The PDK used here is ASAP7 with modified .lib files: the timing, capacitance and power values were changed, while the .lef, .gds and wire RC files are unchanged. All results below are for the modified .lib, and differ from what the original PDK gives.

$ cat src/rtl/tsc_pkg.sv
// tsc_pkg: definitions shared between the traffic signal controller and its
// safety monitor.
//   LAMP_*      one-hot lamp codes used on every approach bus
//   mon_state_t monitor state encoding
//   FC_*        bit positions inside fault_code
//   legal_step  the only colour transitions allowed in normal operation
package tsc_pkg;

    localparam logic [2:0] LAMP_G = 3'b001;
    localparam logic [2:0] LAMP_Y = 3'b010;
    localparam logic [2:0] LAMP_R = 3'b100;

    typedef enum logic [1:0] {
        ST_ARM   = 2'd0,
        ST_MON   = 2'd1,
        ST_FAULT = 2'd2
    } mon_state_t;

    localparam int FC_W         = 5;
    localparam int FC_INVALID   = 0;
    localparam int FC_CONFLICT  = 1;
    localparam int FC_SEQ       = 2;
    localparam int FC_SHORT_YEL = 3;
    localparam int FC_STUCK     = 4;

    function automatic logic legal_step(input logic [2:0] from, input logic [2:0] to);
        return ((from == LAMP_G) && (to == LAMP_Y)) ||
               ((from == LAMP_Y) && (to == LAMP_R)) ||
               ((from == LAMP_R) && (to == LAMP_G));
    endfunction

endpackage

$ cat src/rtl/tsc_lamp_filter.sv
// tsc_lamp_filter: glitch filter and stable-colour tracker for one approach.
//   clk, rst        clock, async active-high reset
//   clr             clears run and yellow counters (stable colour is kept)
//   lamp            registered lamp code for this approach
//   stable_nxt      stable colour after this edge (includes a same-edge accept)
//   acc             a new valid colour is accepted on this edge
//   inv             a non-one-hot code has been held GLITCH_CYC samples
//   seq_bad         the accept is not a legal colour step
//   short_yel       the accept leaves yellow before MIN_YEL cycles
module tsc_lamp_filter
    import tsc_pkg::*;
#(
    parameter int GLITCH_CYC = 2,
    parameter int MIN_YEL    = 3
) (
    input  logic       clk,
    input  logic       rst,
    input  logic       clr,
    input  logic [2:0] lamp,
    output logic [2:0] stable_nxt,
    output logic       acc,
    output logic       inv,
    output logic       seq_bad,
    output logic       short_yel
);

    localparam int GW = $clog2(GLITCH_CYC) + 1;
    localparam int YW = $clog2(MIN_YEL) + 1;
    localparam logic [GW-1:0] G_MAX = GW'(GLITCH_CYC);
    localparam logic [YW-1:0] Y_MAX = YW'(MIN_YEL);

    logic [2:0]    cand;
    logic [2:0]    stable;
    logic [GW-1:0] run_cnt, run_nxt;
    logic [YW-1:0] ycnt;
    logic          held;

    always_comb begin
        // run_cnt == 0 means no history (after reset or clear): start a new run
        if ((lamp == cand) && (run_cnt != '0))
            run_nxt = (run_cnt < G_MAX) ? run_cnt + GW'(1) : run_cnt;
        else
            run_nxt = GW'(1);
        held       = (run_nxt >= G_MAX);
        acc        = held && $onehot(lamp) && (lamp != stable);
        inv        = held && !$onehot(lamp);
        stable_nxt = acc ? lamp : stable;
        seq_bad    = acc && !legal_step(stable, lamp);
        short_yel  = acc && (stable == LAMP_Y) && (ycnt < Y_MAX);
    end

    always_ff @(posedge clk or posedge rst) begin
        if (rst) begin
            cand    <= LAMP_R;
            stable  <= LAMP_R;
            run_cnt <= '0;
            ycnt    <= '0;
        end else if (clr) begin
            run_cnt <= '0;
            ycnt    <= '0;
        end else begin
            cand    <= lamp;
            run_cnt <= run_nxt;
            stable  <= stable_nxt;
            if (acc)
                ycnt <= '0;
            else if ((stable == LAMP_Y) && (ycnt < Y_MAX))
                ycnt <= ycnt + YW'(1);
        end
    end

endmodule

$ cat src/rtl/tsc_monitor.sv
// tsc_monitor: conflict and sequence safety monitor for the lamp outputs.
//   clk, rst        clock, async active-high reset
//   nl, sl, el, wl  lamp codes (001 green, 010 yellow, 100 red)
//   fault_clr       leaves FAULT back to ARM; ignored elsewhere
//   armed           high in MON
//   fault           high in FAULT
//   fault_code      sticky causes latched on FAULT entry (see tsc_pkg FC_*)
//   flash           blinks in FAULT, low otherwise
module tsc_monitor
    import tsc_pkg::*;
#(
    parameter int GLITCH_CYC = 2,
    parameter int MIN_YEL    = 3,
    parameter int STUCK_CYC  = 64,
    parameter int ARM_CYC    = 4,
    parameter int FLASH_HALF = 4
) (
    input  logic            clk,
    input  logic            rst,
    input  logic [2:0]      nl,
    input  logic [2:0]      sl,
    input  logic [2:0]      el,
    input  logic [2:0]      wl,
    input  logic            fault_clr,
    output logic            armed,
    output logic            fault,
    output logic [FC_W-1:0] fault_code,
    output logic            flash
);

    localparam int NUM_APP = 4;
    localparam int AW = $clog2(ARM_CYC) + 1;
    localparam int SW = $clog2(STUCK_CYC) + 1;
    localparam int FW = $clog2(FLASH_HALF) + 1;
    localparam logic [AW-1:0] ARM_MAX  = AW'(ARM_CYC);
    localparam logic [SW-1:0] STK_MAX  = SW'(STUCK_CYC);
    localparam logic [SW-1:0] STK_LAST = SW'(STUCK_CYC - 1);
    localparam logic [FW-1:0] FH_LAST  = FW'(FLASH_HALF - 1);

    mon_state_t state_q, state_d;

    logic [NUM_APP-1:0][2:0] lamp_q, stable_nxt;
    logic [NUM_APP-1:0]      acc, inv, seq_bad, short_yel;
    logic [2:0]              n_active;
    logic                    conflict, any_acc, stk_hit, clr_filt, clean;
    logic [AW-1:0]           arm_cnt, arm_nxt;
    logic [SW-1:0]           stk_cnt;
    logic [FW-1:0]           flash_cnt;
    logic [FC_W-1:0]         det, causes;

    always_ff @(posedge clk or posedge rst) begin
        if (rst) lamp_q <= {NUM_APP{LAMP_R}};
        else     lamp_q <= {wl, el, sl, nl};
    end

    assign clr_filt = (state_q == ST_FAULT) && fault_clr;

    for (genvar i = 0; i < NUM_APP; i++) begin : g_app
        tsc_lamp_filter #(
            .GLITCH_CYC(GLITCH_CYC),
            .MIN_YEL   (MIN_YEL)
        ) u_filt (
            .clk       (clk),
            .rst       (rst),
            .clr       (clr_filt),
            .lamp      (lamp_q[i]),
            .stable_nxt(stable_nxt[i]),
            .acc       (acc[i]),
            .inv       (inv[i]),
            .seq_bad   (seq_bad[i]),
            .short_yel (short_yel[i])
        );
    end

    // Conflict looks at post-accept colours so it fires on the accepting edge
    always_comb begin
        n_active = '0;
        for (int i = 0; i < NUM_APP; i++)
            if (stable_nxt[i] != LAMP_R) n_active = n_active + 3'd1;
    end

    assign conflict = (n_active > 3'd1);
    assign any_acc  = |acc;
    assign stk_hit  = !any_acc && (stk_cnt >= STK_LAST);
    assign clean    = !(|inv) && !conflict;
    assign arm_nxt  = !clean ? '0 : (arm_cnt < ARM_MAX) ? arm_cnt + AW'(1) : arm_cnt;

    always_comb begin
        det               = '0;
        det[FC_INVALID]   = |inv;
        det[FC_CONFLICT]  = conflict;
        det[FC_SEQ]       = |seq_bad;
        det[FC_SHORT_YEL] = |short_yel;
        det[FC_STUCK]     = stk_hit;
    end

    always_comb begin
        state_d = state_q;
        causes  = '0;
        case (state_q)
            ST_ARM:   if (arm_nxt >= ARM_MAX) state_d = ST_MON;
            ST_MON: begin
                causes = det;
                if (|det) state_d = ST_FAULT;
            end
            ST_FAULT: if (fault_clr) state_d = ST_ARM;
            default:  state_d = ST_ARM;
        endcase
    end

    always_ff @(posedge clk or posedge rst) begin
        if (rst) begin
            state_q    <= ST_ARM;
            arm_cnt    <= '0;
            stk_cnt    <= '0;
            fault_code <= '0;
            flash      <= 1'b0;
            flash_cnt  <= '0;
        end else begin
            state_q <= state_d;

            arm_cnt <= ((state_q == ST_ARM) && (state_d == ST_ARM)) ? arm_nxt : '0;

            if (state_q != ST_MON || any_acc) stk_cnt <= '0;
            else if (stk_cnt < STK_MAX)       stk_cnt <= stk_cnt + SW'(1);

            if ((state_q == ST_MON) && (state_d == ST_FAULT)) begin
                fault_code <= causes;
                flash      <= 1'b1;
                flash_cnt  <= '0;
            end else if ((state_q == ST_FAULT) && !fault_clr) begin
                if (flash_cnt == FH_LAST) begin
                    flash     <= ~flash;
                    flash_cnt <= '0;
                end else begin
                    flash_cnt <= flash_cnt + FW'(1);
                end
            end else begin
                if (clr_filt) fault_code <= '0;
                flash     <= 1'b0;
                flash_cnt <= '0;
            end
        end
    end

    assign armed = (state_q == ST_MON);
    assign fault = (state_q == ST_FAULT);

endmodule

$ cat config.mk
export PLATFORM = asap7
export DESIGN_NAME = tsc_monitor
export DESIGN_NICKNAME = d
export VERILOG_FILES = /design/src/rtl/tsc_pkg.sv /design/src/rtl/tsc_lamp_filter.sv /design/src/rtl/tsc_monitor.sv
export SDC_FILE = /design/constraint.sdc
export NUM_CORES = 1
export LEC_CHECK = 0
export BUFFER_PORTS_ARGS = -buffer_cell BUFx2_ASAP7_75t_R
export CAP_MARGIN = 20
export CORE_MARGIN = 2
export CORE_UTILIZATION = 44
export CORNER = WC
export CTS_CLUSTER_SIZE = 14
export DETAILED_ROUTE_END_ITERATION = 8
export SLEW_MARGIN = 20
export SYNTH_ARGS = -nofsm -noshare
export SYNTH_HDL_FRONTEND = slang
export SYNTH_HIERARCHICAL = 1
export SYNTH_MINIMUM_KEEP_SIZE = 0
export SYNTH_SLANG_ARGS = --single-unit
export TNS_END_PERCENT = 20
export WC_NLDM_LIB_FILES = /design/modified/asap7sc7p5t_AO_RVT_SS_nldm_211120.lib /design/modified/asap7sc7p5t_INVBUF_RVT_SS_nldm_220122.lib /design/modified/asap7sc7p5t_OA_RVT_SS_nldm_211120.lib /design/modified/asap7sc7p5t_SIMPLE_RVT_SS_nldm_211120.lib /design/modified/asap7sc7p5t_SEQ_RVT_SS_nldm_220123.lib
$ cat constraint.sdc
# times in ps, capacitances in fF
create_clock -name clk -period 2130 [get_ports clk]
set_input_delay 426 -clock clk [delete_from_list [all_inputs] [get_ports clk]]
set_output_delay 426 -clock clk [all_outputs]
set_load 2 [all_outputs]
$ cat asap7_excerpts/config.mk
# From asap7/config.mk (excerpt)
# A value set with ?= is a default, which the design's own settings replace.
export DONT_USE_CELLS          = *x1p*_ASAP7* *xp*_ASAP7*
export DONT_USE_CELLS          += SDF* ICG*
export IO_PLACER_H             ?= M4
export IO_PLACER_V             ?= M5
export MIN_ROUTING_LAYER       ?= M2
export MIN_CLK_ROUTING_LAYER   ?= M4
export MAX_ROUTING_LAYER       ?= M7
$ cat asap7_excerpts/tech.lef
# From asap7/lef/asap7_tech_1x_201209.lef (excerpt)
LAYER M2
  TYPE ROUTING ;
  DIRECTION HORIZONTAL ;
  WIDTH 0.018 ;
  PITCH 0.045 0.036 ;
END M2
LAYER M3
  TYPE ROUTING ;
  DIRECTION VERTICAL ;
  PITCH 0.036 ;
  WIDTH 0.018 ;
END M3
LAYER M4
  TYPE ROUTING ;
  DIRECTION HORIZONTAL ;
  PITCH 0.048 ;
  WIDTH 0.024 ;
END M4
LAYER M5
  TYPE ROUTING ;
  DIRECTION VERTICAL ;
  PITCH 0.048 ;
  WIDTH 0.024 ;
END M5
LAYER M6
  TYPE ROUTING ;
  DIRECTION HORIZONTAL ;
  PITCH 0.064 ;
  WIDTH 0.032 ;
END M6
LAYER M7
  TYPE ROUTING ;
  DIRECTION VERTICAL ;
  PITCH 0.064 ;
  WIDTH 0.032 ;
  TYPE ROUTING ;
  DIRECTION VERTICAL ;
END M7
# From asap7/lef/asap7sc7p5t_28_R_1x_220121a.lef (excerpt)
SITE asap7sc7p5t
  CLASS CORE ;
  SIZE 0.054 BY 0.270 ;
END asap7sc7p5t
$ cat asap7_excerpts/setRC.tcl
# From asap7/setRC.tcl (excerpt)
# Resistance in kohm and capacitance in fF, per um of wire. Final timing uses extracted values instead.
set_layer_rc -layer M2 -resistance 4.62311E-02 -capacitance 1.84542E-01
set_layer_rc -layer M3 -resistance 3.63251E-02 -capacitance 1.53955E-01
set_layer_rc -layer M4 -resistance 2.03083E-02 -capacitance 1.89434E-01
set_layer_rc -layer M5 -resistance 1.93005E-02 -capacitance 1.71593E-01
set_layer_rc -layer M6 -resistance 1.18619E-02 -capacitance 1.76146E-01
set_layer_rc -layer M7 -resistance 1.25311E-02 -capacitance 1.47030E-01
set_wire_rc -signal -resistance 3.23151E-02 -capacitance 1.73323E-01
set_wire_rc -clock -resistance 5.13971E-02 -capacitance 1.44549E-01
$ cat asap7_excerpts/modified/cells.lib
/* Modified .lib (not the original ASAP7 values) */
/* An excerpt, not the whole library; the values are the modified ones that the flow read. It holds,
   for a selection of cell families, the type with the most total area after synthesis of run 1.
   Some cells of the worst setup path after layout of run 1 are included. Some of that path's arcs
   have their delay table, with only the index points near the path's slews and loads. The other
   tables are samples, cut to their first index points. All files have the units and conditions of
   the first. Other cells, attributes and tables are omitted. */
/* /design/modified/asap7sc7p5t_AO_RVT_SS_nldm_211120.lib (modified) */
library (asap7sc7p5t_AO_RVT_SS_nldm_211120) {
  delay_model : table_lookup;
  capacitive_load_unit (1,ff);
  leakage_power_unit : "1pW";
  time_unit : "1ps";
  voltage_unit : "1V";
  nom_voltage : 0.63;
  lu_table_template (delay_template_7x7_x1) {
    variable_1 : input_net_transition;
    variable_2 : total_output_net_capacitance;
  }
  cell (AO21x1_ASAP7_75t_R) {
    area : 0.08748;
    leakage_power () {
      value : 1021.16;
    }
    pin (Y) {
      direction : output;
      function : "(A1 * A2) + (B)";
    }
    pin (A1) {
      direction : input;
      capacitance : 0.684293;
    }
    pin (A2) {
      direction : input;
      capacitance : 0.702575;
    }
    pin (B) {
      direction : input;
      capacitance : 0.703758;
    }
  }
  cell (AO21x2_ASAP7_75t_R) {
    area : 0.10206;
    pin (Y) {
      direction : output;
      function : "(A1 * A2) + (B)";
      timing () {
        related_pin : "A1";
        timing_sense : positive_unate;
        timing_type : combinational;
        cell_rise (delay_template_7x7_x1) {
          index_1 ("40, 80");
          index_2 ("1.44, 2.88");
          values ( \
            "47.0911, 54.1892", \
            "56.6942, 63.9944" \
          );
        }
      }
    }
    pin (A1) {
      direction : input;
      capacitance : 0.684887;
    }
    pin (A2) {
      direction : input;
      capacitance : 0.704482;
    }
    pin (B) {
      direction : input;
      capacitance : 0.705283;
    }
  }
}
/* /design/modified/asap7sc7p5t_INVBUF_RVT_SS_nldm_220122.lib (modified) */
library (asap7sc7p5t_INVBUF_RVT_SS_nldm_211120) {
  lu_table_template (delay_template_7x7_x1) {
    variable_1 : input_net_transition;
    variable_2 : total_output_net_capacitance;
  }
  cell (BUFx6f_ASAP7_75t_R) {
    area : 0.1458;
    leakage_power () {
      value : 3507.78;
    }
    pin (Y) {
      direction : output;
      function : "A";
      timing () {
        related_pin : "A";
        timing_sense : positive_unate;
        timing_type : combinational;
        cell_rise (delay_template_7x7_x1) {
          index_1 ("5, 10, 20");
          index_2 ("2.88, 5.76");
          values ( \
            "16.4268, 19.457", \
            "17.9483, 21.0302", \
            "20.8722, 23.8772" \
          );
        }
      }
    }
    pin (A) {
      direction : input;
      capacitance : 1.39905;
    }
  }
  cell (INVx1_ASAP7_75t_R) {
    area : 0.04374;
    leakage_power () {
      value : 608.156;
    }
    pin (Y) {
      direction : output;
      function : "!A";
      timing () {
        related_pin : "A";
        timing_sense : negative_unate;
        timing_type : combinational;
        cell_rise (delay_template_7x7_x1) {
          index_1 ("10, 20, 40, 80");
          index_2 ("5.76, 11.52");
          values ( \
            "50.2747, 92.2124", \
            "54.3819, 96.3137", \
            "63.0954, 104.9", \
            "80.4139, 122.348" \
          );
        }
      }
    }
    pin (A) {
      direction : input;
      capacitance : 0.607704;
    }
  }
}
/* /design/modified/asap7sc7p5t_OA_RVT_SS_nldm_211120.lib (modified) */
library (asap7sc7p5t_OA_RVT_SS_nldm_211120) {
  lu_table_template (delay_template_7x7_x1) {
    variable_1 : input_net_transition;
    variable_2 : total_output_net_capacitance;
  }
  power_lut_template (power_template_7x7_x1) {
    variable_1 : input_transition_time;
    variable_2 : total_output_net_capacitance;
  }
  cell (OA21x2_ASAP7_75t_R) {
    area : 0.10206;
    leakage_power () {
      value : 2146.28;
    }
    pin (Y) {
      direction : output;
      function : "(A1 * B) + (A2 * B)";
      timing () {
        related_pin : "A2";
        timing_sense : positive_unate;
        timing_type : combinational;
        cell_fall (delay_template_7x7_x1) {
          index_1 ("80, 160, 320");
          index_2 ("1.44, 2.88");
          values ( \
            "53.988, 59.1852", \
            "67.0046, 72.522", \
            "84.2074, 90.2981" \
          );
        }
      }
      internal_power () {
        related_pin : "B";
        when : "(!A1 * A2)";
        rise_power (power_template_7x7_x1) {
          index_1 ("5, 10");
          index_2 ("1.44, 2.88, 5.76");
          values ( \
            "0.119759, 0.12502, 0.129921", \
            "0.118083, 0.123159, 0.128145" \
          );
        }
      }
    }
    pin (A1) {
      direction : input;
      capacitance : 0.569436;
    }
    pin (A2) {
      direction : input;
      capacitance : 0.602646;
    }
    pin (B) {
      direction : input;
      capacitance : 0.590085;
    }
  }
}
/* /design/modified/asap7sc7p5t_SIMPLE_RVT_SS_nldm_211120.lib (modified) */
library (asap7sc7p5t_SIMPLE_RVT_SS_nldm_211120) {
  lu_table_template (delay_template_7x7_x1) {
    variable_1 : input_net_transition;
    variable_2 : total_output_net_capacitance;
  }
  power_lut_template (power_template_7x7_x1) {
    variable_1 : input_transition_time;
    variable_2 : total_output_net_capacitance;
  }
  cell (AND3x1_ASAP7_75t_R) {
    area : 0.08748;
    leakage_power () {
      value : 814.212;
    }
    pin (Y) {
      direction : output;
      function : "(A * B * C)";
      timing () {
        related_pin : "A";
        timing_sense : positive_unate;
        timing_type : combinational;
        cell_rise (delay_template_7x7_x1) {
          index_1 ("5, 10, 20");
          index_2 ("0.72, 1.44, 2.88");
          values ( \
            "22.0068, 26.0102, 32.9555", \
            "22.8375, 26.8173, 33.7824", \
            "24.7417, 28.7331, 35.6933" \
          );
        }
      }
    }
    pin (A) {
      direction : input;
      capacitance : 0.587075;
    }
    pin (B) {
      direction : input;
      capacitance : 0.546912;
    }
    pin (C) {
      direction : input;
      capacitance : 0.546067;
    }
  }
  cell (NAND2x1_ASAP7_75t_R) {
    area : 0.08748;
    leakage_power () {
      value : 1101.49;
    }
    pin (Y) {
      direction : output;
      function : "(!A) + (!B)";
    }
    pin (A) {
      direction : input;
      capacitance : 1.22087;
    }
    pin (B) {
      direction : input;
      capacitance : 1.22027;
    }
  }
  cell (NAND2x2_ASAP7_75t_R) {
    area : 0.1458;
    pin (Y) {
      direction : output;
      function : "(!A) + (!B)";
      timing () {
        related_pin : "A";
        timing_sense : negative_unate;
        timing_type : combinational;
        cell_rise (delay_template_7x7_x1) {
          index_1 ("40, 80, 160");
          index_2 ("2.88, 5.76, 11.52");
          values ( \
            "40.2125, 52.125, 75.2049", \
            "54.2553, 69.6014, 93.601", \
            "73.8205, 94.6807, 127.426" \
          );
        }
      }
    }
    pin (A) {
      direction : input;
      capacitance : 2.36441;
    }
    pin (B) {
      direction : input;
      capacitance : 2.52245;
    }
  }
  cell (NOR2x2_ASAP7_75t_R) {
    area : 0.1458;
    pin (Y) {
      direction : output;
      function : "(!A * !B)";
      timing () {
        related_pin : "B";
        timing_sense : negative_unate;
        timing_type : combinational;
        cell_fall (delay_template_7x7_x1) {
          index_1 ("80, 160, 320");
          index_2 ("5.76, 11.52");
          values ( \
            "50.7538, 69.177", \
            "70.1541, 95.6272", \
            "97.3745, 132.124" \
          );
        }
      }
    }
    pin (A) {
      direction : input;
      capacitance : 2.24456;
    }
    pin (B) {
      direction : input;
      capacitance : 2.38975;
    }
  }
  cell (NOR3x1_ASAP7_75t_R) {
    area : 0.16038;
    leakage_power () {
      value : 1864.36;
    }
    pin (Y) {
      direction : output;
      function : "(!A * !B * !C)";
    }
    pin (A) {
      direction : input;
      capacitance : 1.53345;
    }
    pin (B) {
      direction : input;
      capacitance : 1.48645;
    }
    pin (C) {
      direction : input;
      capacitance : 1.4305;
    }
  }
  cell (OR2x2_ASAP7_75t_R) {
    area : 0.08748;
    pin (Y) {
      direction : output;
      function : "(A) + (B)";
      timing () {
        related_pin : "A";
        timing_sense : positive_unate;
        timing_type : combinational;
        cell_fall (delay_template_7x7_x1) {
          index_1 ("10, 20");
          index_2 ("1.44, 2.88, 5.76");
          values ( \
            "43.4969, 49.6792, 59.852", \
            "46.5059, 52.6861, 62.8488" \
          );
        }
      }
    }
    pin (A) {
      direction : input;
      capacitance : 0.543989;
    }
    pin (B) {
      direction : input;
      capacitance : 0.559844;
    }
  }
  cell (OR3x1_ASAP7_75t_R) {
    area : 0.08748;
    leakage_power () {
      value : 961.392;
    }
    pin (Y) {
      direction : output;
      function : "(A) + (B) + (C)";
      internal_power () {
        related_pin : "C";
        rise_power (power_template_7x7_x1) {
          index_1 ("5, 10");
          index_2 ("0.72, 1.44");
          values ( \
            "0.0685108, 0.0709681", \
            "0.0671414, 0.0695995" \
          );
        }
      }
    }
    pin (A) {
      direction : input;
      capacitance : 0.631556;
    }
    pin (B) {
      direction : input;
      capacitance : 0.587538;
    }
    pin (C) {
      direction : input;
      capacitance : 0.588138;
    }
  }
  cell (TIEHIx1_ASAP7_75t_R) {
    area : 0.04374;
    leakage_power () {
      value : 1.23009;
    }
    pin (H) {
      direction : output;
      function : "1";
    }
  }
  cell (XNOR2x2_ASAP7_75t_R) {
    area : 0.16038;
    leakage_power () {
      value : 3247.16;
    }
    pin (Y) {
      direction : output;
      function : "(A * B) + (!A * !B)";
      timing () {
        related_pin : "A";
        timing_sense : positive_unate;
        timing_type : combinational;
        when : "B";
        cell_rise (delay_template_7x7_x1) {
          index_1 ("5, 10, 20");
          index_2 ("1.44, 2.88");
          values ( \
            "40.2824, 47.7165", \
            "41.9541, 49.3909", \
            "45.249, 52.6721" \
          );
        }
      }
    }
    pin (A) {
      direction : input;
      capacitance : 1.04654;
    }
    pin (B) {
      direction : input;
      capacitance : 0.996198;
    }
  }
}
/* /design/modified/asap7sc7p5t_SEQ_RVT_SS_nldm_220123.lib (modified) */
library (asap7sc7p5t_SEQ_RVT_SS_nldm_220123) {
  lu_table_template (delay_template_7x7) {
    variable_1 : input_net_transition;
    variable_2 : total_output_net_capacitance;
  }
  power_lut_template (passive_power_template_7x1) {
    variable_1 : input_transition_time;
  }
  cell (DFFASRHQNx1_ASAP7_75t_R) {
    area : 0.37908;
    leakage_power () {
      value : 3563.91;
    }
    pin (QN) {
      direction : output;
      function : "IQN";
      timing () {
        related_pin : "CLK";
        timing_sense : non_unate;
        timing_type : rising_edge;
        cell_fall (delay_template_7x7) {
          index_1 ("10, 20, 40");
          index_2 ("0.72, 1.44");
          values ( \
            "84.6427, 94.2981", \
            "88.4554, 98.0866", \
            "95.5678, 105.198" \
          );
        }
      }
    }
    pin (CLK) {
      direction : input;
      capacitance : 0.399263;
      internal_power () {
        when : "(!D * !RESETN * !SETN * !QN)";
        rise_power (passive_power_template_7x1) {
          index_1 ("5, 10");
          values ( \
            "0.212268, 0.210696" \
          );
        }
      }
    }
    pin (D) {
      direction : input;
      capacitance : 0.485586;
    }
    pin (RESETN) {
      direction : input;
      capacitance : 0.647703;
    }
    pin (SETN) {
      direction : input;
      capacitance : 0.944297;
    }
    ff (IQN,IQNN) {
      clear : "!SETN";
      clocked_on : "CLK";
      next_state : "!D";
      preset : "!RESETN";
    }
  }
}
(results with the modified .lib)
Word-level counts from Yosys, hierarchy flattened
Cells that the tools add are included.
{ "word_totals": {"regBits": 77, "inputBits": 15, "out_inout_bits": 8} }
{ "classes": {"n_addsub": 22, "n_lt_le_gt_ge": 17, "n_eq_ne": 47, "n_mux": 51, "bitwise_logic": 1, "n_reduce_logical": 89} }
{ "ops": {"columns": ["operator", "n"], "rows": [
  ["2-to-1 mux 3 bit", 25],
  ["logical AND 1 bit", 50],
  ["2-to-1 mux 2 bit", 15],
  ["adder 3 x 1 -> 3 bit (second input constant)", 9],
  ["== test 3 x 2 -> 1 bit (second input constant)", 9],
  ["== test 3 x 1 -> 1 bit (second input constant)", 8],
  ["== test 3 bit (second input constant)", 8],
  ["2-to-1 mux 5 bit", 4],
  ["OR reduction 4 bit", 4],
  ["2-to-1 mux 7 bit", 2],
  ["OR reduction 14 bit", 1],
  ["== test 3 bit", 4],
  ["zero test 1 bit", 12],
  ["< comparator 3 x 2 -> 1 bit (second input constant)", 4],
  ["!= test 3 bit", 4],
  ["!= test 3 bit (second input constant)", 4],
  ["nonzero test 2 bit", 6],
  ["nonzero test 3 bit", 4],
  ["== test 2 x 1 -> 1 bit (second input constant)", 5],
  ["logical OR 1 bit", 9],
  ["adder 1 x 1 -> 2 bit", 4],
  ["adder 2 x 1 -> 2 bit", 4],
  ["adder 2 x 1 -> 2 bit (second input constant)", 4],
  ["greater-or-equal comparator 2 bit (second input constant)", 4],
  ["other kinds (16)", 24]
]} }

Longest topological paths before layout
Gate-level depths: netlist of run 1.
{ "depth": {"word_depth": 26, "mapped_depth": 14, "depth_no_buf": 12} }

Modules after synthesis
The synthesis of run 1 kept the hierarchy.
{ "modules_own_cells": {"columns": ["module", "n_inst", "cells_per_inst", "area_per_inst_um2", "seq_area_each_um2"], "rows": [
  ["tsc_lamp_filter (g_app[1].u_filt ...)", 3, 84, 11.329, 4.170],
  ["tsc_monitor", 1, 149, 22.905, 12.131],
  ["tsc_lamp_filter (g_app[0].u_filt)", 1, 84, 11.008, 4.170]
]} }

Worst setup path after synthesis of run 1
No wires, ideal clock.
{ "synth_timing": {"path_kind": "input to register", "start": "input port fault_clr", "end": "register g_app[0].u_filt.stable[0]", "setup_time_ps": 37.4, "arrival_time_ps": 777.9, "required_time_ps": 2092.6, "slack_ps": 1314.7, "path_stages": 8, "n_path_buf": 1, "cell_sequence": "INVx2 -> OR3x1 -> INVx3 -> BUFx2 -> INVx1 -> AND2x2 -> NAND2x1 -> AO21x1"} }
{ "synth_via": {"elab_chain_cells": 1} }
{ "synth_rtl": {"columns": ["item", "line_no", "text"], "rows": [
  ["from (decl)", "tsc_monitor.sv:24", "input logic fault_clr,"],
  ["logical AND 1 bit", "tsc_monitor.sv:56", "assign clr_filt = (state_q == ST_FAULT) && fault_clr;"],
  ["named net clr_filt", "tsc_monitor.sv:45", "logic conflict, any_acc, stk_hit, clr_filt, clean;"],
  ["to (signal assigned)", "tsc_lamp_filter.sv:64", "stable <= stable_nxt;"],
  ["to (decl)", "tsc_lamp_filter.sv:33", "logic [2:0] stable;"]
]} }
The timed path passes the listed nets, and every way through them passes these cells.
A chain may end at the register's enable or synchronous reset.

The excerpt's cells in the synthesized netlist of run 1
{ "synth_cell_usage": {"columns": ["cell_type", "n", "area_um2"], "rows": [
  ["DFFASRHQNx1", 76, 28.810],
  ["OA21x2", 45, 4.593],
  ["OR3x1", 39, 3.412],
  ["INVx1", 72, 3.149],
  ["NOR3x1", 15, 2.406],
  ["NAND2x1", 25, 2.187],
  ["AND3x1", 20, 1.750],
  ["BUFx6f", 10, 1.458],
  ["XNOR2x2", 8, 1.283],
  ["AO21x1", 14, 1.225],
  ["OR2x2", 12, 1.050],
  ["NAND2x2", 3, 0.437],
  ["NOR2x2", 3, 0.437],
  ["AO21x2", 4, 0.408],
  ["TIEHIx1", 5, 0.219],
  ["types not in the excerpt (24)", 134, 15.076],
  ["total", 485, 67.899]
]} }

Slew, load and delay along the final worst setup path of run 1
Loads are pin plus wire capacitance. Wire resistance can move a delay away from a plain table lookup.
{ "layout_launch": {"path_kind": "register to register", "launch_clock_arrival_ps": 73.9} }
{ "layout_arcs": {"columns": ["cell_type", "pins", "edges", "input_wire_delay_ps", "input_slew_ps", "load_cap_fF", "arc_delay_ps"], "rows": [
  ["DFFASRHQNx1", "CLK->QN", "rise->fall", 0.0, 26.9, 0.69, 90.4],
  ["INVx1", "A->Y", "fall->rise", 0.1, 34.8, 11.13, 98.1],
  ["OR2x2", "B->Y", "rise->rise", 2.0, 194.8, 0.67, 76.0],
  ["AO32x1", "B1->Y", "rise->rise", 0.0, 23.2, 0.82, 49.1],
  ["AO221x1", "C->Y", "rise->rise", 0.1, 33.2, 8.75, 108.1],
  ["NOR2x2", "B->Y", "rise->fall", 1.2, 171.9, 9.58, 88.8],
  ["OA21x2", "A2->Y", "fall->fall", 1.0, 102.3, 1.35, 57.2],
  ["OR2x2", "A->Y", "fall->fall", 0.2, 19.2, 0.62, 42.7],
  ["OR5x1", "E->Y", "fall->fall", 0.1, 15.7, 3.62, 112.8],
  ["AO211x2", "C->Y", "fall->fall", 0.6, 68.4, 5.71, 78.3],
  ["NAND2x2", "A->Y", "fall->rise", 0.3, 49.4, 3.34, 45.5],
  ["AO21x2", "A1->Y", "rise->rise", 0.2, 52.9, 0.71, 46.5]
]} }
{ "layout_capture": {"arrival_time_ps": 973.3, "required_time_ps": 2175.5, "slack_ps": 1202.2} }

(results with the modified .lib)
==> results of run 1 <==
metrics by stage:
stage / instances / hold WS, ps
floorplan: 556 / 88.6
global placement: 646 / 94.3
detailed placement: 646 / 93.7
CTS: 662 / 93.5
global route: 664 / 96.6
finish: 664 / 93.0
power breakdown:
group          switching [mW]  total, mW  internal (mW)
logic                  0.0182     0.0333         0.0147
clock network          0.0111     0.0176        0.00645
registers             0.00835     0.0426         0.0341
worst paths after layout:
path | from | end | slack [ps]
max in group asynchronous | rst | lamp_q[8] | 1618
min in group asynchronous | rst | g_app[2].u_filt/ycnt[1] | 397
min | g_app[0].u_filt/ycnt[2] | g_app[0].u_filt/ycnt[2] | 93
max | lamp_q[10] | fault_code[2] | 1202
max reg2reg | lamp_q[10] | fault_code[2] | 1202
min reg2reg | g_app[0].u_filt/ycnt[2] | g_app[0].u_filt/ycnt[2] | 93
flip-flops by register name, summed over array words and instances, names as in the netlist:
| register | flops |
|---|---|
| arm_cnt | 2 |
| fault_code | 5 |
| flash | 1 |
| flash_cnt | 3 |
| g_app.u_filt/cand | 12 |
| g_app.u_filt/run_cnt | 8 |
| g_app.u_filt/stable | 12 |
| g_app.u_filt/ycnt | 12 |
| lamp_q | 12 |
| state_q | 2 |
| stk_cnt | 7 |
routing by layer:
metal  wire length, um  GRT usage, %  share of wire (%)
M6                   0             0                  0
M7                   0             0                  0
M3                 566          10.3                 48
M5                  26          1.80                2.2
M4                  66          1.37                5.6
M2                 518          13.4                 44
logic make-up (layout without fill, tap and decap cells):
kind of cell / after synthesis / after routing / share of synthesized area [%]
simple gates: 179 / 179 / 25.9
buf+inv: 103 / 121 / 9.28
compound gates: 101 / 101 / 17.0
flops: 76 / 76 / 42.4
other cells: 5 / 76 / 0.322
xor+xnor: 21 / 21 / 5.09
worst reg2reg max path, stage by stage, from the launching register on:
cell and delay [ps]:
DFFASRHQNx1 90, INVx1 98, OR2x2 78, AO32x1 49
AO221x1 108, NOR2x2 90, OA21x2 58, OR2x2 43
OR5x1 113, AO211x2 79, NAND2x2 46, AO21x2 47
final cells by class:
type / instances / share of cell area [%]
multi-input combinational: 301 / 43.8
clock buffer: 11 / 1.55
tie: 76 / 4.47
inverter: 79 / 4.92
tap: 90 / 3.53
sequential: 76 / 38.7
clock inverter: 5 / 0.412
timing repair buffer: 26 / 2.59
placed cells by master (no fill, tap or decap), types with 7 or more instances in the layout:
| cell | instances |
|---|---|
| AND3x1 | 20 |
| OR4x1 | 13 |
| NOR3x1 | 15 |
| TIEHIx1 | 76 |
| AO21x1 | 14 |
| AO32x1 | 8 |
| BUFx2 | 24 |
| NOR2x1 | 14 |
| BUFx4 | 9 |
| XNOR2x2 | 8 |
| OAI21x1 | 9 |
| OA21x2 | 45 |
| OA211x2 | 8 |
| OR2x2 | 12 |
| AND2x2 | 19 |
| XOR2x2 | 7 |
| NAND2x1 | 25 |
| DFFASRHQNx1 | 76 |
| INVx1 | 73 |
| AND4x1 | 12 |
| OR3x1 | 39 |
==> metrics.txt, run 1 <==
Main synth FF type=DFFASRHQNx1; Pre-antenna DRT Iters=4; arrival time worst endpoint=973 ps; Finished Cell Area=74.4 sq um; H-tree levels=3; Tot Pwr=about 0.093 mW; drt via density=roughly 6.7; largest net degree at the start of global routing=33; Setup WS post-layout=1202 ps; Worst Skew=approximately 6.1 ps; initial DRC count=approximately 140; final wirelength=between 1000 and 1500 um; Max Cap Viol=0; mean routed wirelength per cell=between 1.5 and 2 um; Sequential Area=~29 sq um; Hold WC Path Type=reg2reg; core box area=150 sq um; worst-path cell chain=INVx1, OR2x2, AO32x1, AO221x1, NOR2x2, OA21x2, OR2x2, OR5x1, AO211x2, NAND2x2, AO21x2; CTS Sinks=76; R2R cell count=11; post-route clock period utilization=43.6%; Peak VDD IR=between 0.0003 and 0.0004 V; Clock transition at path regs=~27 ps; ys async rst share=100%; Yosys reg bits=76; dominant cell type by area after synthesis=DFFASRHQNx1; full die area=270 sq um; slew margin rel.=a little under two fifths; GRT Total Usage=under 10%; drc violations=0; crit end category=register; fin crit period=around 900 ps; Placer Congestion=0.543; antenna viol nets, final=0; worst skew pair latency=between 70 and 80 ps; Site Rows=45; Final Setup Violations=0; Top cell by count, worst path=OR2x2; Synth cell types=39; TritonCTS clock tree=built; Die Span X=about 16 um; WHS Path Cells=2; clk root buf=BUFx4; Fill cells=approximately 780; Port Buffers=22; IO Pins=23; cell family with most CP delay=simple AND/OR/NAND/NOR gates; Sum Neg Setup Slack=0 ps; Worst Path Max Fanout=12; via count of the first global-routing pass=4017; footprint of the multi-input gates=approximately 33 sq um; top cells by area, synth=DFFASRHQNx1 (42%), OA21x2 (6.8%), OR3x1 (5.0%); WP data required=between 2000 and 2500 ps; dpl ws=between 1000 and 1500 ps; max-slew violation count=0; Slowest-stage cell, CP=OR5x1; Clock Tree Buf Depth=2; Post-CTS Setup Inserts=0; Detailed Place HPWL=about 850 um; first-pass GRT wire length=a little under 2000 um; Setup crit start kind=register; Worst-Margin Slew=between 150 and 200 ps; Fmax=between 1 and 1.5 GHz; CTS Buf Count=9; Post-Syn Area per Cell=around 0.14 sq um; count leader, synth=DFFASRHQNx1; critical path buffer and inverter count=1; post-synthesis cell count=485; Fin. Hold Viols=0; area of the mapped netlist=roughly 68 sq um; hold_buf cts=0; post-synth top area share=around 42%; Yosys warnings=36; nets@finish=between 500 and 600; Layout area overhead=9.53%; cell count along the critical path=11; GRT Residual Overflow=0; Post-synth top cells=DFFASRHQNx1 (76), INVx1 (72), OA21x2 (45); share of cells above drive strength 1=roughly 29%; ant diodes=0; starting density of the core=45.2%; post-synthesis sequential area ratio=42.4%; CP max stage delay=113 ps; standby leakage power=roughly 580 nW; post-CTS resize count=0; final core occ=about half; DP Area=between 70 and 80 sq um; kind of critical path=reg2reg; RSZ-0062 raised after global routing=no; die height=16.4 um; status=finished clean; Pwr Density=1260 mW/mm^2; Vias=approximately 4400
Power figures use the tool's default switching activity.
==> run 2, diff against run 1 <==
clock period = 860 ps   (was 2130 ps; I/O delays follow)
(results with the modified .lib)
==> metrics.txt, run 2 (same netlist as run 1, synthesis figures left out) <==
status=finished clean (unchanged); final wirelength=1160 um (was 1180 um); largest net degree at the start of global routing=24 (was 33); kind of critical path=reg2reg (unchanged); TritonCTS clock tree=built (unchanged); core box area=150 sq um (unchanged); Die Span X=16.4 um (unchanged); arrival time worst endpoint=868 ps (was 973 ps); first-pass GRT wire length=1930 um (was 1940 um); Sum Neg Setup Slack=0 ps (unchanged); Post-CTS Setup Inserts=0 (unchanged); worst skew pair latency=75 ps (about the same); H-tree levels=3 (unchanged); Placer Congestion=0.523 (was 0.543); WP data required=906 ps (was 2176 ps); drt via density=6.57 (was 6.69); CTS Sinks=76 (unchanged); M4 WL=84 um (was 66 um); Layout area overhead=11.8% (was 9.53%); RSZ-0062 raised after global routing=no (unchanged); Site Rows=45 (unchanged); Clock transition at path regs=28 ps (was 27 ps); die height=16.4 um (unchanged); final core occ=50.5% (was 49.5%); standby leakage power=593 nW (was 576 nW); clk root buf=BUFx4 (unchanged); Worst-Margin Slew=199 ps (about the same); via count of the first global-routing pass=4175 (was 4017); Hold WC Path Type=in2reg (was reg2reg); GRT Residual Overflow=0 (unchanged); post-CTS resize count=0 (unchanged); full die area=270 sq um (unchanged); ant diodes=0 (unchanged); worst-path cell chain=INVx1, AO32x1, AOI211x1, NAND2x2, INVx5, OA211x2, OR4x1, OR2x2, AO21x1, AOI211x1, OR3x1 (was INVx1, OR2x2, AO32x1, AO221x1, NOR2x2, OA21x2, OR2x2, OR5x1, AO211x2, NAND2x2, AO21x2); slew margin rel.=37.8% (was 38.0%); Max Used Layer=M5 (unchanged); CP max stage delay=128 ps (was 113 ps); Worst Skew=5.60 ps (was 6.06 ps); Slowest-stage cell, CP=DFFASRHQNx1 (was OR5x1); M2 wire length=477 um (was 518 um); cell family with most CP delay=compound AO/OA/AOI/OAI gates (was simple AND/OR/NAND/NOR gates); mean routed wirelength per cell=1.69 um (was 1.77 um); DP Area=74.5 sq um (was 72.8 sq um); GRT Total Usage=5.45% (was 5.49%); antenna viol nets, final=0 (unchanged); Max Cap Viol=0 (unchanged); nets@finish=605 (was 584); hold_buf cts=0 (unchanged); crit end category=register (unchanged); Pre-antenna DRT Iters=3 (was 4); Pwr Density=3050 mW/mm^2 (was 1260 mW/mm^2); Peak VDD IR=0.000998 V (was 0.000329 V); post-route clock period utilization=95.6% (was 43.6%); Final Setup Violations=0 (unchanged); initial DRC count=122 (was 143); Detailed Place HPWL=876 um (was 852 um); Worst Path Max Fanout=8 (was 12); Clock Tree Buf Depth=2 (unchanged); Fmax=1.22 GHz (was 1.08 GHz); CTS Buf Count=9 (unchanged); max-slew violation count=0 (unchanged); drc violations=0 (unchanged); Hold Slack=89.0 ps (was 93.0 ps); highest-count cells in the layout ignoring fill and taps=DFFASRHQNx1 (76), TIEHIx1 (76), INVx1 (72), BUFx2 (46), OA21x2 (45) (was DFFASRHQNx1 (76), TIEHIx1 (76), INVx1 (73), OA21x2 (45), OR3x1 (39)); fin crit period=822 ps (was 928 ps); share of cells above drive strength 1=31.1% (was 28.6%); Vias=4493 (was 4439); Top cell by count, worst path=AOI211x1 (was OR2x2); Port Buffers=22 (unchanged); Setup crit start kind=register (unchanged); Fill cells=804 (was 778); IO Pins=23 (unchanged); Finished Cell Area=75.9 sq um (was 74.4 sq um); Fin. Hold Viols=0 (unchanged); starting density of the core=45.2% (unchanged); critical path buffer and inverter count=2 (was 1); M3 wire len=564 um (was 566 um)
## run 2: stage by stage
stage / total power [mW] / setup slack (ps) / std cells
finish: 0.232 / 37.9 / 684
global route: 0.241 / 12.0 / 684
CTS: 0.233 / 43.9 / 684
detailed placement: 0.190 / 50.1 / 669
global placement: 0.189 / 61.9 / 669
floorplan: 0.180 / 61.0 / 556
## run 2: power by group
part           switching (mW)  total [mW]  leakage, nW  internal, mW
combinational          0.0481      0.0860          420        0.0375
sequential             0.0183       0.103          158        0.0844
clock                  0.0271      0.0429         14.6        0.0158
## run 2: layout make-up
| cell class | count | area (sq um) | area share [%] |
|---|---|---|---|
| Multi-Input combinational cell | 301 | 32.6 | 42.9 |
| Tap cell | 90 | 2.62 | 3.46 |
| Clock inverter | 4 | 0.262 | 0.346 |
| Timing Repair Buffer | 47 | 3.50 | 4.61 |
| Sequential cell | 76 | 28.8 | 38.0 |
| Inverter | 79 | 3.66 | 4.82 |
| Clock buffer | 11 | 1.15 | 1.52 |
| Tie cell | 76 | 3.32 | 4.38 |
## run 2: final timing paths
| check | cells after the start | slack [ps] | to | from |
|---|---|---|---|---|
| hold reg to reg | 2 | 93 | g_app[0].u_filt/ycnt[2] | g_app[0].u_filt/ycnt[2] |
| min in group asynchronous | 2 | 117 | lamp_q[4] | rst |
| max in group asynchronous | 3 | 591 | lamp_q[8] | rst |
| setup reg to reg | 11 | 38 | fault_code[1] | g_app[0].u_filt/stable[1] |
| setup / recovery | 11 | 38 | fault_code[1] | g_app[0].u_filt/stable[1] |
| hold / removal | 1 | 89 | lamp_q[2] | nl[2] |
## run 2: layer usage
| layer | vias up | track usage, % |
|---|---|---|
| M7 | - | 0 |
| M6 | 0 | 0 |
| M5 | 0 | 1.84 |
| M4 | 24 | 1.59 |
| M3 | 174 | 10.4 |
| M2 | 2542 | 12.8 |
| M1 | 1753 | - |
==> run 3, diff against run 2 <==
clock period = 668 ps   (was 860 ps; I/O delays follow)
(results with the modified .lib)
==> metrics.txt, run 3 (same netlist as run 1, synthesis figures left out) <==
status=finished, violations left (was finished clean); failing checks=setup timing; antenna viol nets, final=0 (unchanged); Worst-Margin Slew=172 ps (was 199 ps); Tot Pwr=0.327 mW (was 0.232 mW); Port Buffers=22 (unchanged); Worst Skew=4.80 ps (was 5.60 ps); post-route clock period utilization=106% (was 95.6%); Net Switching=0.129 mW (was 0.0935 mW); sw frac=39.4% (was 40.3%); worst skew pair latency=75 ps (about the same); drt via density=6.34 (was 6.57); Fin. Hold Viols=0 (unchanged); largest net degree at the start of global routing=27 (was 24); share of cells above drive strength 1=40.0% (was 31.1%); Fmax=1.42 GHz (was 1.22 GHz); fin crit period=706 ps (was 822 ps); GRT Residual Overflow=0 (unchanged); Die Span X=16.4 um (unchanged); CP max stage delay=91 ps (was 128 ps); Detailed Place HPWL=969 um (was 876 um); commonest non-fill, non-tap cell in the layout=BUFx2; arrival time worst endpoint=752 ps (was 868 ps); starting density of the core=45.2% (unchanged); Clock Tree Buf Depth=2 (unchanged); Peak VDD IR=0.00139 V (was 0.000998 V); max-slew violation count=0 (unchanged); TritonCTS clock tree=built (unchanged); Setup crit start kind=register (unchanged); Vias=4841 (was 4493); standby leakage power=668 nW (was 593 nW); WP data required=714 ps (was 906 ps); full die area=270 sq um (unchanged); Clock transition at path regs=27 ps (was 28 ps); H-tree levels=3 (unchanged); Layout area overhead=21.3% (was 11.8%); slew margin rel.=46.2% (was 37.8%); kind of critical path=reg2reg (unchanged); Fill cells=832 (was 804); Seq pwr share=38.5% (was 44.4%); highest-count cells in the layout ignoring fill and taps=BUFx2 (99), DFFASRHQNx1 (76), TIEHIx1 (76), INVx1 (67), OA21x2 (45) (was DFFASRHQNx1 (76), TIEHIx1 (76), INVx1 (72), BUFx2 (46), OA21x2 (45)); Comb power frac=44.0% (was 37.1%); Final Setup Violations=10 (was 0); hold_buf cts=0 (unchanged); IO Pins=23 (unchanged); nets@finish=684 (was 605); core box area=150 sq um (unchanged); Site Rows=45 (unchanged); Slowest-stage cell, CP=DFFASRHQNx1 (unchanged); ant diodes=0 (unchanged); worst-path cell chain=INVx2, BUFx3, AND2x2, AO32x1, AO221x1, OR3x1, OA21x2, OR2x2, OR5x1, AO211x2, NAND2x2, AO21x2 (was INVx1, AO32x1, AOI211x1, NAND2x2, INVx5, OA211x2, OR4x1, OR2x2, AO21x1, AOI211x1, OR3x1); crit end category=register (unchanged); Placer Congestion=0.542 (was 0.523); Setup WS post-layout=-38.0 ps (was 37.9 ps); GRT Total Usage=5.91% (was 5.45%); Pwr Density=3970 mW/mm^2 (was 3050 mW/mm^2); Worst Path Max Fanout=4 (was 8); Hold WC Path Type=in2reg (unchanged); clock power share=17.5% (was 18.5%); final wirelength=1250 um (was 1160 um); Pre-antenna DRT Iters=4 (was 3); first-pass GRT wire length=2100 um (was 1930 um); clk root buf=BUFx4 (unchanged); initial DRC count=152 (was 122); drc violations=0 (unchanged); Pint=0.197 mW (was 0.138 mW); CTS Sinks=76 (unchanged); die height=16.4 um (unchanged); mean routed wirelength per cell=1.63 um (was 1.69 um); via count of the first global-routing pass=4654 (was 4175); Max Cap Viol=0 (unchanged); CTS Buf Count=9 (unchanged); final core occ=54.8% (was 50.5%); dpl ws=-56.1 ps (was 50.1 ps); RSZ-0062 raised after global routing=yes (was no)
-- run 3: critical path, delay by kind of cell, from the launching register on --
kind	cells	cell delay, ps
buf+inv	2	55
flops	1	91
compound gates	5	281
simple gates	5	248
-- run 3: cell type report --
type	instances	area, sq um	share of cell area [%]
Timing Repair Buffer	126	9.81	11.9
Tap cell	90	2.62	3.19
Multi-Input combinational cell	301	32.6	39.5
Clock buffer	13	1.36	1.65
Inverter	79	3.72	4.51
Clock inverter	2	0.146	0.177
Tie cell	76	3.32	4.04
Sequential cell	76	28.8	35.0
-- run 3: layer usage --
metal / GRT usage (%) / wire length [um]
M2: 13.3 / 489
M3: 12.0 / 630
M4: 1.97 / 102
M5: 1.49 / 23
M6: 0 / 0
M7: 0 / 0
-- run 3: final timing paths --
check / slack, ps / cells past startpoint / from / end
setup / recovery: -38 / 12 / lamp_q[10] / fault_code[4]
hold / removal: 51 / 1 / wl[0] / lamp_q[9]
setup reg to reg: -38 / 12 / lamp_q[10] / fault_code[4]
hold reg to reg: 94 / 2 / g_app[0].u_filt/ycnt[2] / g_app[0].u_filt/ycnt[2]
max in group asynchronous: 435 / 3 / rst / lamp_q[8]
min in group asynchronous: 81 / 2 / rst / lamp_q[0]
-- run 3: per-stage QoR --
stage	TNS (ps)	instance area, sq um	hold slack, ps	std cells
after floorplan	-1016	71.0	88.6	556
after global placement	-431	80.4	93.9	743
after detailed placement	-463	80.4	93.9	743
after CTS	-306	82.2	48.7	762
after global routing	-498	82.4	43.3	763
final	-315	82.4	51.2	763
-- run 3: power by group through the flow --
stage               sequential [mW]  combinational [mW]  clock, mW
CTS                           0.126               0.143     0.0587
global route                  0.127               0.151     0.0626
global placement              0.127               0.140          0
detailed placement            0.128               0.142          0
finish                        0.126               0.144     0.0573
floorplan                     0.134              0.0979          0
-- run 3: what timing repair did --
action,CTS,global route
resized for setup,3,4
cloned,0,0
endpoints found under the setup margin,10,10
setup buffers,5,1
pin swaps,14,5
